===== config.mk =====
export PLATFORM = ihp-sg13g2
export DESIGN_NAME = hand_dealer
export DESIGN_NICKNAME = d
export VERILOG_FILES = /design/src/rtl/baccarat_pkg.sv /design/src/rtl/shoe_counter.sv /design/src/rtl/hand_dealer.sv
export SDC_FILE = /design/constraint.sdc
export NUM_CORES = 1
export LEC_CHECK = 0
export BUFFER_PORTS_ARGS = -buffer_cell sg13g2_buf_2
export CAP_MARGIN = 30
export CORE_MARGIN = 20
export CORE_UTILIZATION = 30
export DETAILED_ROUTE_END_ITERATION = 10
export PLACE_DENSITY_LB_ADDON = 0.15
export SETUP_SLACK_MARGIN = 0.4
export SYNTH_ARGS = -nofsm -noshare
export SYNTH_HDL_FRONTEND = slang
export SYNTH_SLANG_ARGS = --single-unit
export TNS_END_PERCENT = 100

===== constraint.sdc =====
create_clock -name clock -period 2.4 [get_ports clock]
set_input_delay 0.36 -clock clock [delete_from_list [all_inputs] [get_ports clock]]
set_output_delay 0.36 -clock clock [all_outputs]
set_load 0.02 [all_outputs]

===== src/rtl/baccarat_pkg.sv =====
// Shared card types, state encoding and point-value helper for the Baccarat display path.
package baccarat_pkg;

   typedef logic [3:0] card_t;

   localparam card_t CARD_EMPTY = 4'd0;
   localparam card_t CARD_KING  = 4'd13;

   typedef enum logic [1:0] {
      IDLE  = 2'd0,
      LOAD  = 2'd1,
      SCORE = 2'd2
   } deal_state_t;

   // Ten and the court cards count zero; an empty slot also counts zero.
   function automatic card_t card_points(card_t c);
      return (c <= 4'd9) ? c : 4'd0;
   endfunction

endpackage


===== src/rtl/shoe_counter.sv =====
// Free-running shoe: cycles card codes 1..CARD_MAX, stepping once every ADV_DIV clocks.
module shoe_counter
   import baccarat_pkg::*;
#(
   parameter int CARD_MAX = 13,
   parameter int ADV_DIV  = 1
) (
   input  logic       clk_i,
   input  logic       rst_ni,
   output logic [3:0] next_card_o
);

   logic [3:0] div_q, div_d;
   card_t      card_q, card_d;

   always_comb begin
      div_d  = div_q + 4'd1;
      card_d = card_q;
      if (div_q >= 4'(ADV_DIV - 1)) begin
         div_d  = 4'd0;
         card_d = (card_q >= card_t'(CARD_MAX)) ? 4'd1 : card_q + 4'd1;
      end
   end

   always_ff @(posedge clk_i or negedge rst_ni) begin
      if (!rst_ni) begin
         div_q  <= 4'd0;
         card_q <= 4'd1;
      end else begin
         div_q  <= div_d;
         card_q <= card_d;
      end
   end

   assign next_card_o = card_q;

endmodule


===== src/rtl/hand_dealer.sv =====
// Deals one Baccarat hand of up to three cards from the shoe and keeps the running score.
// Optional macro HAND_DEALER_NATURAL_EN: flag a natural 8/9 on two cards and freeze the hand.
module hand_dealer
   import baccarat_pkg::*;
#(
   parameter int CARD_MAX = 13,
   parameter int ADV_DIV  = 1
) (
   input  logic       clock,
   input  logic       resetb,
   input  logic       deal_req,
   input  logic       clear_hand,
   output logic [3:0] next_card,
   output logic [3:0] card1,
   output logic [3:0] card2,
   output logic [3:0] card3,
   output logic [1:0] ncards,
   output logic [3:0] score,
   output logic       deal_ack,
   output logic       busy,
   output logic       hand_full,
   output logic       natural
);

   deal_state_t state_q;
   card_t       card1_q, card2_q, card3_q;
   card_t       pts_q;
   logic [1:0]  ncards_q;
   logic [3:0]  score_q;
   logic        ack_q;
   logic        nat_q;
   logic        blocked;
   logic [4:0]  sum_w;
   logic [3:0]  score_new;

   shoe_counter #(
      .CARD_MAX(CARD_MAX),
      .ADV_DIV (ADV_DIV)
   ) u_shoe (
      .clk_i      (clock),
      .rst_ni     (resetb),
      .next_card_o(next_card)
   );

   assign sum_w     = {1'b0, score_q} + {1'b0, pts_q};
   assign score_new = (sum_w >= 5'd10) ? 4'(sum_w - 5'd10) : sum_w[3:0];
   assign hand_full = (ncards_q == 2'd3);

`ifdef HAND_DEALER_NATURAL_EN
   assign blocked = hand_full | nat_q;
`else
   assign blocked = hand_full;
`endif

   // Outputs are registered, so each state's visible effect is written on the edge
   // entering it: the card lands as LOAD begins, score and ack as SCORE begins.
   always_ff @(posedge clock or negedge resetb) begin
      if (!resetb) begin
         state_q  <= IDLE;
         card1_q  <= CARD_EMPTY;
         card2_q  <= CARD_EMPTY;
         card3_q  <= CARD_EMPTY;
         pts_q    <= 4'd0;
         ncards_q <= 2'd0;
         score_q  <= 4'd0;
         ack_q    <= 1'b0;
         nat_q    <= 1'b0;
      end else begin
         ack_q <= 1'b0;
         if (clear_hand) begin
            state_q  <= IDLE;
            card1_q  <= CARD_EMPTY;
            card2_q  <= CARD_EMPTY;
            card3_q  <= CARD_EMPTY;
            ncards_q <= 2'd0;
            score_q  <= 4'd0;
            nat_q    <= 1'b0;
         end else begin
            case (state_q)
               IDLE: begin
                  if (deal_req && !blocked) begin
                     case (ncards_q)
                        2'd0:    card1_q <= next_card;
                        2'd1:    card2_q <= next_card;
                        default: card3_q <= next_card;
                     endcase
                     pts_q    <= card_points(next_card);
                     ncards_q <= ncards_q + 2'd1;
                     state_q  <= LOAD;
                  end
               end
               LOAD: begin
                  score_q <= score_new;
                  ack_q   <= 1'b1;
`ifdef HAND_DEALER_NATURAL_EN
                  if (ncards_q == 2'd2 && score_new >= 4'd8)
                     nat_q <= 1'b1;
`endif
                  state_q <= SCORE;
               end
               SCORE:   state_q <= IDLE;
               default: state_q <= IDLE;
            endcase
         end
      end
   end

   assign card1    = card1_q;
   assign card2    = card2_q;
   assign card3    = card3_q;
   assign ncards   = ncards_q;
   assign score    = score_q;
   assign deal_ack = ack_q;
   assign busy     = (state_q != IDLE);
`ifdef HAND_DEALER_NATURAL_EN
   assign natural  = nat_q;
`else
   assign natural  = 1'b0;
`endif

endmodule


### Yosys cells after proc, flatten, opt, wreduce, memory -nomap -nowiden

Index checks and enable logic that the tools add are counted.
Widths: inputs -> output; s select.

| storage, ports and cells | value |
|---|---|
| bits of input ports | 4 |
| output and inout bits | 26 |
| logic and storage cells | 63 |
| bits in registers | 29 |

| cells by class | value |
|---|---|
| multiplexer cells | 25 |
| magnitude comparators | 3 |
| eq/ne operators | 5 |
| reduce and logical (&&, ||, !) cells | 16 |
| add/sub/neg operators | 4 |
| bitwise gates (word level) | 1 |

Operators with widths:

| kind | count |
|---|---|
| $mux 4 | 17 |
| $reduce_and 3->1 | 4 |
| $reduce_bool 2->1 | 6 |
| $mux 2 | 5 |
| $add 4x4->5 | 1 |
| $ge 5x4->1 const B | 1 |
| $add 4x1->4 const B | 1 |
| $eq 2x1->1 const B | 2 |
| $ge 4x4->1 const B | 1 |
| $le 4x4->1 const B | 1 |
| $logic_not 2->1 | 2 |
| $pmux 2 s2 | 1 |
| $sub 4x4->4 const B | 1 |
| $ne 3x3->1 const B | 1 |
| $add 2x1->2 const B | 1 |
| $eq 2x2->1 const B | 1 |
| $mux 1 | 2 |
| $ne 2x1->1 const B | 1 |
| $reduce_and 2->1 | 1 |
| $reduce_or 2->1 | 1 |
| $logic_and 1x1->1 | 1 |
| $logic_not 1->1 | 1 |
| $not 1->1 | 1 |

### Logic depth before layout (Yosys ltp)

Gate-level depths: netlist of run 1.

| depth | value |
|---|---|
| word-level depth | 6 |
| mapped depth | 7 |
| gate-level depth less buffers | 6 |

### Cells and area by module

From an unflattened synthesis of run 1, not the netlist that was laid out.

| unflattened totals | value |
|---|---|
| cell total of the unflattened synthesis | 181 |
| area total of the unflattened synthesis | 2,999.1 um2 |

Modules (own cells, without submodules):

| module | times used | area an instance (um2) | cells each | seq. area each (um2) |
|---|---|---|---|---|
| hand_dealer | 1 | 2,674.3 | 163 | 1,224.7 |
| shoe_counter | 1 | 324.8 | 18 | 196.0 |

### Least setup slack after synthesis of run 1

Ideal clock, no wire load.

| timing | value |
|---|---|
| kind | reg2reg |
| from | reg score_q[0] (netlist: score[0]) |
| to | reg score_q[3] (netlist: score[3]) |
| stages on the path, launching flop included | 8 |
| data required time | 2,279 ps |
| path slack | 1,300 ps |
| arrival time | 980 ps |
| setup time | 121 ps |
| clock period less this slack | 1,100 ps |
| path buffers | 1 |
| cells stage by stage | dfrbpq_1 > and2_1 > buf_4 > a221oi_1 > nor2_2 > nor3_2 > nand4_1 > nand3_1 |

| on the way | value |
|---|---|
| longest elaborated chain between the ends | 5 |
| elaborated cells between the ends (all ways) | 6 |
| classes of those cells | add/sub (2); order compare (1); mux (3) |

Ends and longest elaborated chain:

| element | RTL line | source |
|---|---|---|
| start, declared | hand_dealer.sv:29 | `logic [3:0] score_q;` |
| start signal, assigned | hand_dealer.sv:93 | `score_q <= score_new;` |
| $add 4x4->5 * | hand_dealer.sv:45 | `assign sum_w = {1'b0, score_q} + {1'b0, pts_q};` |
| $sub 4x4->4 or $ge 5x4->1 (tied branches) | hand_dealer.sv:46 | `assign score_new = (sum_w >= 5'd10) ? 4'(sum_w - 5'd10) : sum_w[3:0];` |
| $mux 4 * | hand_dealer.sv:46 |  |
| $mux 4 * | hand_dealer.sv:79 | `case (state_q)` |
| $mux 4 * | hand_dealer.sv:70 | `if (clear_hand) begin` |

Every way passes the cells marked *; elsewhere a longest branch is shown, timed or not. The select of a mux whose other input is x is not followed.
A chain may end at the register's enable or synchronous reset.

### Worst setup path in the final report of run 1

Ends and elaborated chain as after synthesis.

==> results.py, run 1 <==
metrics = {
    "pwr": {
        "cellLeakagePower_nw": 386,
        "power.density_nw_per_um2": 337,
        "finalPower_mw": 1.13,
        "power.switching_mw": 0.230,
        "ir_drop_v": 0.00105,
        "p_int_mw": 0.895,
        "p_sw_share_pct": 20.4,
        "clockPowerShare_pct": 23.1,
        "seqPwrFrac_pct": 62.6,
        "comb_power_share_pct": 14.4,
    },
    "sta": {
        "clock.fmax_mhz": 777,
        "fin_setup_tns_ps": 0,
        "finalHoldViolations": 0,
        "period_minus_slack_ps": 1290,
        "grt_setup_unrepaired": "no",
        "slew_headroom_pct": 84.8,
        "max_slew.worst_pin.slew_ps": 382,
        "fin_crit_sh_pct": 53.6,
        "skew_ps": 2.96,
        "fanout_violations": 0,
        "setup_viol": 0,
        "drv_slew": 0,
    },
    "setup_path": {
        "path_buf_inv": 1,
        "crit_chain": "and2_1 > buf_1 > a221oi_1 > nor2_2 > nor3_2 > nand4_1 > nand3_1",
        "critPathCaptureType": "register",
        "critPathKind": "register to register",
        "worst-path-max-fanout": 6,
        "critPathTopFamily": "simple AND/OR/NAND/NOR gates",
        "cpPeakStageDelay_ps": 280,
        "startpoint_type": "register",
        "worstPathArrival_ps": 1390,
        "crit_slowest_cell": "a221oi_1",
        "required_ps": 2500,
    },
    "global_route": {
        "grt_pass1_wl_mm": 8.92,
        "grt_overflow": 0,
        "grt_max_degree": 9,
        "grt_antenna_before_repair": 0,
        "grt_pass1_vias": 1416,
        "grt_usage_pct": 4.20,
    },
    "clock_network": {
        "cts.clk_slew.worst_paths_ps": 40,
        "h-tree-depth": 3,
        "cts_tree": "done",
        "clock_sinks": 29,
        "postCtsSetupBuffers": 0,
        "clockRootBuffer": "buf_4",
        "cts_buffer_depth": 2,
        "clk_latency_ps": 220,
        "hold_buffers": 0,
        "cts_buffers": 9,
        "post_cts_resized": 0,
    },
    "detailed_routing": {
        "avgViaCountPerCell": 5.90,
        "dr_total_vias": 1351,
        "wire_per_inst_um": 24.9,
        "wl_mm": 5.70,
        "post-route-drc-count": 0,
        "drt-initial-drc-count": 55,
        "dr_wl_metal4_um": 31,
        "metal2_length_mm": 3.02,
        "dr.pass1.iters": 4,
        "wl_metal3_mm": 2.65,
        "postRouteAntennaNets": 0,
    },
    "final_layout": {
        "area_delta_synth_final_pct": 13.1,
        "drive_gt1_share_pct": 18.8,
        "final_nets": 232,
        "antenna_cells": 0,
    },
    "floorplanning": {
        "initial_core_util_pct": 31.6,
        "die_h_um": 139,
        "rows": 25,
        "die_area_um2": 19400,
        "coreArea_um2": 9340,
        "die_x_um": 139,
        "ios": 30,
        "taps": 0,
    },
    "hold_path": {
        "hold_path.class": "input port to register",
    },
    "synthesis": {
        "yosys.cell_types.count": 33,
        "synth_area_leader_cell": "dfrbpq_1",
        "synth_flop_cell": "dfrbpq_1",
        "yosysSeqAreaShare_pct": 48.1,
        "synth_nets": 190,
        "synth-seq-cells": 29,
        "yosysMostFrequentCell": "dfrbpq_1",
        "synthCells": 186,
        "ys_top_cells_by_count": "dfrbpq_1, nor2_1, nand2_1",
        "synthTopCellsByArea": "dfrbpq_1, mux2_1, nor2_1, nand2_1, a21oi_1",
        "yosys_warnings": 1,
        "yosys.area.top_type_share_pct": 48.1,
        "avgSynthCellArea_um2": 15.9,
        "syn_area_um2": 2960,
    },
    "status": {
        "outcome": "finished, final reports clean",
    },
    "placement": {
        "dp_hpwl_mm": 4.40,
        "port_buffers": 28,
        "gp_congestion": 0.497,
    },
    "job": {
        "drv_cap": 0,
    },
}
sequential cells by signal, summed over array words and instances (netlist names):
name	count
u_shoe.next_card_o	4
state_q	2
ncards	2
card2	4
card3	4
card1	4
pts_q	4
score	4
deal_ack	1
power groups by stage:
stage                     registers, mW  logic [mW]  clock network (mW)
after detailed placement          0.711       0.162                   0
after global routing              0.707       0.178               0.289
after floorplan                   0.717       0.112                   0
after CTS                         0.704       0.163               0.270
final                             0.704       0.162               0.260
after global placement            0.711       0.165                   0
final timing paths:
kind                             from        end  slack [ps]  cells past startpoint
max                          score[0]   score[3]        1110                      7
min                        clear_hand  ncards[1]         300                      2
max reg2reg                  score[0]   score[3]        1110                      7
min reg2reg                  card2[3]   card2[3]         300                      2
max in group asynchronous      resetb   score[2]        1440                      3
min in group asynchronous      resetb   card1[0]         390                      1
area by class of cell:
cell class,instances,area [um2]
multi-input cells,138,1370
clock buffers,9,131
repair buffers,42,356
flip-flops and latches,29,1420
clock inverters,3,16.3
fillers,630,6000
inverters,7,43.5
tie cells,1,7.26
through the flow:
| step | worst slack, ps | utilization, % | instances | area, um2 | hold WS (ps) |
|---|---|---|---|---|---|
| floorplan | 1300 | - | 186 | 2960 | 286 |
| global placement | 1110 | 34.2 | 217 | 3200 | 294 |
| detailed placement | 1120 | 34.2 | 217 | 3200 | 296 |
| finish | 1110 | 35.8 | 229 | 3340 | 297 |
| CTS | 1130 | 35.8 | 229 | 3340 | 281 |
| global route | 985 | 35.8 | 229 | 3340 | 284 |
metal layers:
layer   track usage, %  part of all wire [%]  vias to the layer above
Metal5               0                     0                        -
Metal4               0                  0.54                        0
Metal3            7.21                    47                        9
Metal2            9.88                    53                      605
Metal1               -                     -                      737
cells in the final DEF, fill, tap and decap left out, types with 2 or more instances in the layout:
master	instances
xnor2_1	3
nand3_1	9
nand2_1	21
nor2_1	22
or2_1	3
nand3b_1	2
nand4_1	4
buf_2	28
a21o_1	4
xor2_1	4
mux2_1	9
o21ai_1	14
dfrbpq_1	29
nor3_2	2
buf_1	14
and2_1	7
nand2b_1	7
a221oi_1	2
buf_4	9
inv_1	9
a21oi_1	14
nor2b_1	3
cell families (layout without fill, tap and decap cells):
kind of cell,after synthesis,count (layout),synth area share (%)
and+or+nand+nor,87,87,25.7
AOI/OAI and AO/OA,35,35,11.7
DFF,29,29,48.1
buffers and inverters,18,61,5.34
muxes,9,9,5.52
xor gates and xnor gates,7,7,3.44
other,1,1,0.246
No activity file was read; power rests on OpenSTA's default activity.
==> inputs of run 2 (changes only) <==
--- a/config.mk
+++ b/config.mk
@@ -5,6 +5,7 @@
 export SDC_FILE = /design/constraint.sdc
 export NUM_CORES = 1
 export LEC_CHECK = 0
+export ABC_AREA = 1
 export BUFFER_PORTS_ARGS = -buffer_cell sg13g2_buf_2
 export CAP_MARGIN = 30
 export CORE_MARGIN = 20
==> constraint.sdc (replaced) <==
create_clock -name clock -period 1.1 [get_ports clock]
set_input_delay 0.165 -clock clock [delete_from_list [all_inputs] [get_ports clock]]
set_output_delay 0.165 -clock clock [all_outputs]
set_load 0.02 [all_outputs]
==> run 2 against run 1 <==
  * The run now ends with setup timing unresolved
  * Clock skew is 0.94 ps lower
  * Area after synthesis is 15% lower
  * Design area is 14% higher
  * Cell count is 7.4% higher
  * Non-clock buffer count is 38 higher
  * Routed wire length is 4.8% lower
  * Sequential cell count stayed put
  * Clock power is 130% higher
  * First-iteration DRC count is 7.3% lower
  * Maximum frequency is 16% higher
  * Register-to-register slack worse by 1100 ps
  * Combinational power grew to 2.9 times the previous value
  * Critical endpoint is now score[2]
  * Largest cell class unchanged
==> results.py, run 2 <==
metrics = {
    "setup_path": {
        "r2r_end": "score[2]",
        "worstPathArrival_ps": 1210,
        "startpoint": "score[0]",
        "critPathCaptureType": "register",
        "r2r_setup_slack_ps": -9,
        "worst-path-max-fanout": 3,
        "required_ps": 1200,
        "startpoint_type": "register",
        "endpoint": "score[2]",
        "critPathKind": "register to register",
        "timing.rr.start": "score[0]",
        "reg2regPathDepth": 11,
    },
    "detailed_routing": {
        "dr.pass1.iters": 4,
        "metal2_length_mm": 3.23,
        "drt-initial-drc-count": 51,
        "dr_total_vias": 1252,
        "postRouteAntennaNets": 0,
        "wl_metal3_mm": 2.08,
        "wire_per_inst_um": 22.1,
        "wl_mm": 5.43,
        "post-route-drc-count": 0,
        "avgViaCountPerCell": 5.09,
        "dr_wl_metal4_um": 126,
    },
    "pwr": {
        "ir_drop_v": 0.00409,
        "power.density_nw_per_um2": 692,
        "cellLeakagePower_nw": 289,
        "finalPower_mw": 2.64,
    },
    "clock_network": {
        "cts_tree": "done",
        "h-tree-depth": 3,
        "hold_buffers": 0,
        "clockRootBuffer": "buf_4",
        "cts_buffers": 9,
        "cts.clk_slew.worst_paths_ps": 40,
        "cts_buffer_depth": 2,
        "clk_latency_ps": 210,
        "clock_sinks": 29,
    },
    "sta": {
        "fanout_violations": 0,
        "fin_crit_sh_pct": 101,
        "slew_headroom_pct": 91.4,
        "finalWorstSetupSlack_ps": -8.51,
        "fin_hold_ws_ps": 154,
        "setup_viol": 2,
        "grt_setup_unrepaired": "yes",
        "drv_slew": 0,
        "clock.fmax_mhz": 902,
        "skew_ps": 2.02,
        "finalHoldViolations": 0,
        "period_minus_slack_ps": 1110,
        "fin_setup_tns_ps": -14.0,
        "max_slew.worst_pin.slew_ps": 215,
    },
    "synthesis": {
        "synthCells": 153,
        "synth_flop_cell": "dfrbpq_1",
        "synth-compound-area-share_pct": 8.49,
        "synthTopCellsByArea": "dfrbpq_1, nand2_1, o21ai_1, inv_1, nand2_2",
        "yosys_warnings": 1,
        "yosysMostFrequentCell": "dfrbpq_1",
        "avgSynthCellArea_um2": 16.5,
        "ys_top_cells_by_count": "dfrbpq_1, inv_1, nand2_1",
        "synth_comb_area_leader": "simple AND/OR/NAND/NOR gates",
        "yosys.cell_types.count": 23,
        "synth_xor_area_share_pct": 2.88,
        "synth_nets": 157,
        "synth_area_leader_cell": "dfrbpq_1",
        "synth-seq-cells": 29,
        "syn_area_um2": 2520,
        "synthMuxAreaShare_pct": 4.32,
        "yosysSeqAreaShare_pct": 56.3,
        "yosys.area.top_type_share_pct": 56.3,
        "yosys.area_share.simple_pct": 20.9,
    },
    "status": {
        "outcome": "complete, but fails checks",
        "violations": "setup timing",
    },
    "final_layout": {
        "final_cell_mix": "buf_1, dfrbpq_2, buf_8, inv_1",
        "drive_gt1_share_pct": 45.1,
        "stdcell_count": 246,
        "final_nets": 246,
        "final_common_cell": "buf_1",
        "antenna_cells": 0,
        "area_delta_synth_final_pct": 51.5,
        "seqCellArea_um2": 1470,
        "multi_input_area_um2": 969,
        "fillers": 465,
    },
    "floorplanning": {
        "coreArea_um2": 7930,
        "rows": 23,
        "die_x_um": 132,
        "die_h_um": 132,
        "ios": 30,
        "taps": 0,
        "die_area_um2": 17300,
        "initial_core_util_pct": 31.8,
    },
    "global_route": {
        "grt_pass1_vias": 1187,
        "grt_overflow": 0,
        "grt_max_degree": 9,
        "grt_pass1_wl_mm": 7.84,
        "grt_usage_pct": 4.22,
        "grt_antenna_before_repair": 0,
    },
    "placement": {
        "dp_hpwl_mm": 3.73,
        "gp_congestion": 0.501,
        "place_inst": 191,
        "port_buffers": 28,
    },
    "hold_path": {
        "hold_path.class": "input port to register",
    },
    "job": {
        "drv_cap": 0,
    },
}
-- run 2: cell count changes in the layout (fill, tap and decap cells not counted), sizes merged, moves of 3 or more --
cell | previous run | this run
nor2b | 4 | 0
nand3 | 9 | 5
nand2b | 7 | 2
a21oi | 14 | 7
inv | 10 | 30
a21o | 4 | 0
or2 | 3 | 0
and2 | 7 | 1
nor2 | 23 | 15
nand4 | 4 | 1
nand2 | 22 | 31
buf | 51 | 92
mux2 | 9 | 6
-- run 2: kinds of logic (layout without fill, tap and decap cells) --
logic type	Yosys count	count (layout)
AND/OR/NAND/NOR	60	60
flip-flops	29	29
buffers and inverters	29	122
AO/OA/AOI/OAI	23	23
multiplexers	6	6
XOR/XNOR	5	5
other	1	1
-- run 2: layout make-up --
type                            count  area share, %
Clock inverter                      3          0.427
Multi-Input combinational cell     94           25.4
Sequential cell                    29           38.4
Inverter                           27           4.51
Clock buffer                       12           3.99
Tie cell                            1          0.190
Timing Repair Buffer               80           27.2
-- run 2: how the worst min path moves through the flow --
| stage | startpoint | endpoint | slack [ps] | depth (start not counted) |
|---|---|---|---|---|
| 3_5_place_dp | state_q[1] | state_q[1] | 280 | 1 |
| 3_3_place_gp | state_q[1] | state_q[1] | 270 | 1 |
| 2_1_floorplan | resetb | card1[0] | 260 | 0 |
| 6_report | clear_hand | ncards[1] | 150 | 2 |
| 4_1_cts | clear_hand | ncards[1] | 140 | 2 |
| 5_1_grt | clear_hand | ncards[1] | 150 | 2 |
-- run 2: timing repair --
action | in CTS | in global routing
gates resized for setup | 31 | 41
pin swaps | 8 | 8
setup endpoints to repair | 35 | 49
setup buffers | 20 | 20
-- run 2: metrics by stage --
stage,utilization (%),instance area (um2),setup WS [ps]
2_1_floorplan,-,2550,74.9
3_3_place_gp,36.1,2860,60.9
3_5_place_dp,36.1,2860,8.82
4_1_cts,42.7,3390,23.7
5_1_grt,48.2,3820,-108
6_report,48.2,3820,-8.51
-- run 2: per-layer routing --
metal | vias to the layer above | GRT usage (%) | share of wire [%]
Metal5 | - | 0 | 0
Metal4 | 0 | 0 | 2.3
Metal3 | 27 | 6.25 | 38
Metal2 | 537 | 11.3 | 59
Metal1 | 688 | - | -
-- run 2: worst max-delay path: stages (launching register included) --
cell	delay [ps]
dfrbpq_2	190
nand2_2	60
o21ai_1	140
xnor2_1	170
nand2_2	110
nand2_2	60
nand2_2	70
nand2_2	50
nand2_2	50
nand2_2	30
nand2_2	40
nand2_2	30
-- run 2: power by group --
part / internal (mW) / switching (mW)
clock: 0.337 / 0.263
combinational: 0.250 / 0.220
sequential: 1.53 / 0.0438
total: 2.11 / 0.527
==> inputs of run 3 (changes only) <==
--- a/config.mk
+++ b/config.mk
@@ -12,6 +12,7 @@
 export CORE_UTILIZATION = 30
 export DETAILED_ROUTE_END_ITERATION = 10
 export PLACE_DENSITY_LB_ADDON = 0.15
+export RECOVER_POWER = 25
 export SETUP_SLACK_MARGIN = 0.4
 export SYNTH_ARGS = -nofsm -noshare
 export SYNTH_HDL_FRONTEND = slang
==> run 3 against run 2 <==
  * The run still ends with setup timing unresolved
  * Die area did not move
  * Combinational power barely moved
  * Sequential share of layout area barely moved
  * Design area barely moved
  * Via count barely moved
  * Sequential cell count did not move
  * Non-clock buffer count did not move
  * Power barely moved
  * Maximum frequency did not move
  * Cell count did not move
  * Hold slack barely moved
  * Global-route usage did not move
==> results.py, run 3 (synthesis gave the netlist of run 2 again) <==
metrics = {
    "status": {
        "outcome": "complete, but fails checks",
        "violations": "setup timing",
    },
    "detailed_routing": {
        "postRouteAntennaNets": 0,
        "post-route-drc-count": 0,
        "dr_total_vias": 1253,
        "wl_mm": 5.42,
        "drt-initial-drc-count": 51,
        "dr.pass1.iters": 4,
        "wire_per_inst_um": 22.0,
        "avgViaCountPerCell": 5.09,
    },
    "floorplanning": {
        "die_area_um2": 17300,
        "coreArea_um2": 7930,
        "die_x_um": 132,
        "rows": 23,
        "ios": 30,
        "taps": 0,
        "initial_core_util_pct": 31.8,
        "die_h_um": 132,
    },
    "sta": {
        "fin_setup_tns_ps": -14.0,
        "skew_ps": 2.02,
        "finalWorstSetupSlack_ps": -8.51,
        "finalHoldViolations": 0,
        "period_minus_slack_ps": 1110,
        "fin_hold_ws_ps": 154,
        "slew_headroom_pct": 91.4,
        "fin_crit_sh_pct": 101,
        "clock.fmax_mhz": 902,
        "setup_viol": 2,
        "drv_slew": 0,
        "fanout_violations": 0,
        "max_slew.worst_pin.slew_ps": 215,
        "grt_setup_unrepaired": "yes",
    },
    "hold_path": {
        "hp-start": "clear_hand",
        "hold_path.class": "input port to register",
        "hold_depth": 2,
        "min_to": "ncards[1]",
    },
    "global_route": {
        "grt_max_degree": 9,
        "grt_overflow": 0,
        "grt_pass1_wl_mm": 7.84,
        "grt_usage_pct": 4.22,
        "grt_pass1_vias": 1187,
        "grt_antenna_before_repair": 0,
    },
    "setup_path": {
        "startpoint_type": "register",
        "reg2regPathDepth": 11,
        "worst-path-max-fanout": 3,
        "r2r_end": "score[2]",
        "timing.rr.start": "score[0]",
        "worstPathArrival_ps": 1210,
        "critPathCaptureType": "register",
        "critPathKind": "register to register",
        "required_ps": 1200,
        "r2r_setup_slack_ps": -9,
    },
    "clock_network": {
        "cts_buffers": 9,
        "cts_tree": "done",
        "cts.clk_slew.worst_paths_ps": 40,
        "clockRootBuffer": "buf_4",
        "cts_buffer_depth": 2,
        "clock_sinks": 29,
        "hold_buffers": 0,
        "h-tree-depth": 3,
        "clk_latency_ps": 210,
    },
    "final_layout": {
        "area_delta_synth_final_pct": 51.4,
        "drive_gt1_share_pct": 44.7,
        "final_common_cell": "buf_1",
        "final_nets": 246,
        "final_cell_mix": "buf_1, dfrbpq_2, buf_8, inv_1",
        "finalInstanceArea_um2": 3820,
        "antenna_cells": 0,
    },
    "pwr": {
        "ir_drop_v": 0.00410,
        "power.density_nw_per_um2": 692,
        "finalPower_mw": 2.64,
        "cellLeakagePower_nw": 289,
    },
    "job": {
        "drv_cap": 0,
    },
    "placement": {
        "dp_hpwl_mm": 3.73,
        "post-place-ws_ps": 8.82,
        "place_area_um2": 2860,
        "gp_congestion": 0.501,
        "port_buffers": 28,
    },
}
[run 3: changes by cell type in the layout (fill, tap and decap cells not counted)]
cell / before / now
buf_1: 43 / 44
buf_2: 15 / 14
[run 3: routing by layer]
| layer | vias to the layer above | routed length, um | global-route usage [%] |
|---|---|---|---|
| Metal1 | 687 | - | - |
| Metal2 | 539 | 3220 | 11.3 |
| Metal3 | 27 | 2080 | 6.25 |
| Metal4 | 0 | 124 | 0 |
| Metal5 | - | 0 | 0 |
[run 3: where the power goes]
group | switching (mW) | internal [mW] | total (mW)
Sequential | 0.0435 | 1.53 | 1.57
Combinational | 0.220 | 0.250 | 0.470
Clock | 0.264 | 0.337 | 0.601
Total | 0.528 | 2.11 | 2.64
[run 3: how the worst max path moves through the flow]
stage               cells after the start  endpoint  slack (ps)      from
floorplan                              12  score[2]          70  score[0]
global placement                       12  score[2]          60  pts_q[0]
detailed placement                     11  score[2]           9  score[0]
CTS                                     9  score[1]          20  pts_q[0]
global route                           11  score[2]        -110  score[0]
finish                                 11  score[2]          -9  score[0]
[run 3: layout make-up]
cell class | count | area [um2]
Tie cell | 1 | 7.26
Multi-Input combinational cell | 94 | 969
Timing Repair Buffer | 80 | 1040
Clock inverter | 3 | 16.3
Sequential cell | 29 | 1470
Inverter | 27 | 172
Clock buffer | 12 | 152
Fill cell | 466 | 4110
[run 3: critical path, stage by stage, from the launching register on]
cell and delay, ps:
dfrbpq_2 190, nand2_2 60, o21ai_1 140, xnor2_1 170
nand2_2 110, nand2_2 60, nand2_2 70, nand2_2 50
nand2_2 50, nand2_2 30, nand2_2 40, nand2_2 30
[run 3: stage by stage]
stage                     utilization (%)  cells
after floorplan                         -    153
after global placement               36.1    191
after detailed placement             36.1    191
after CTS                            42.7    226
after global routing                 48.2    246
final                                48.2    246
[run 3: timing repair]
item,CTS,global route
setup buffers,20,20
gates resized for setup,31,41
pin swaps,8,8
setup endpoints to repair,35,49
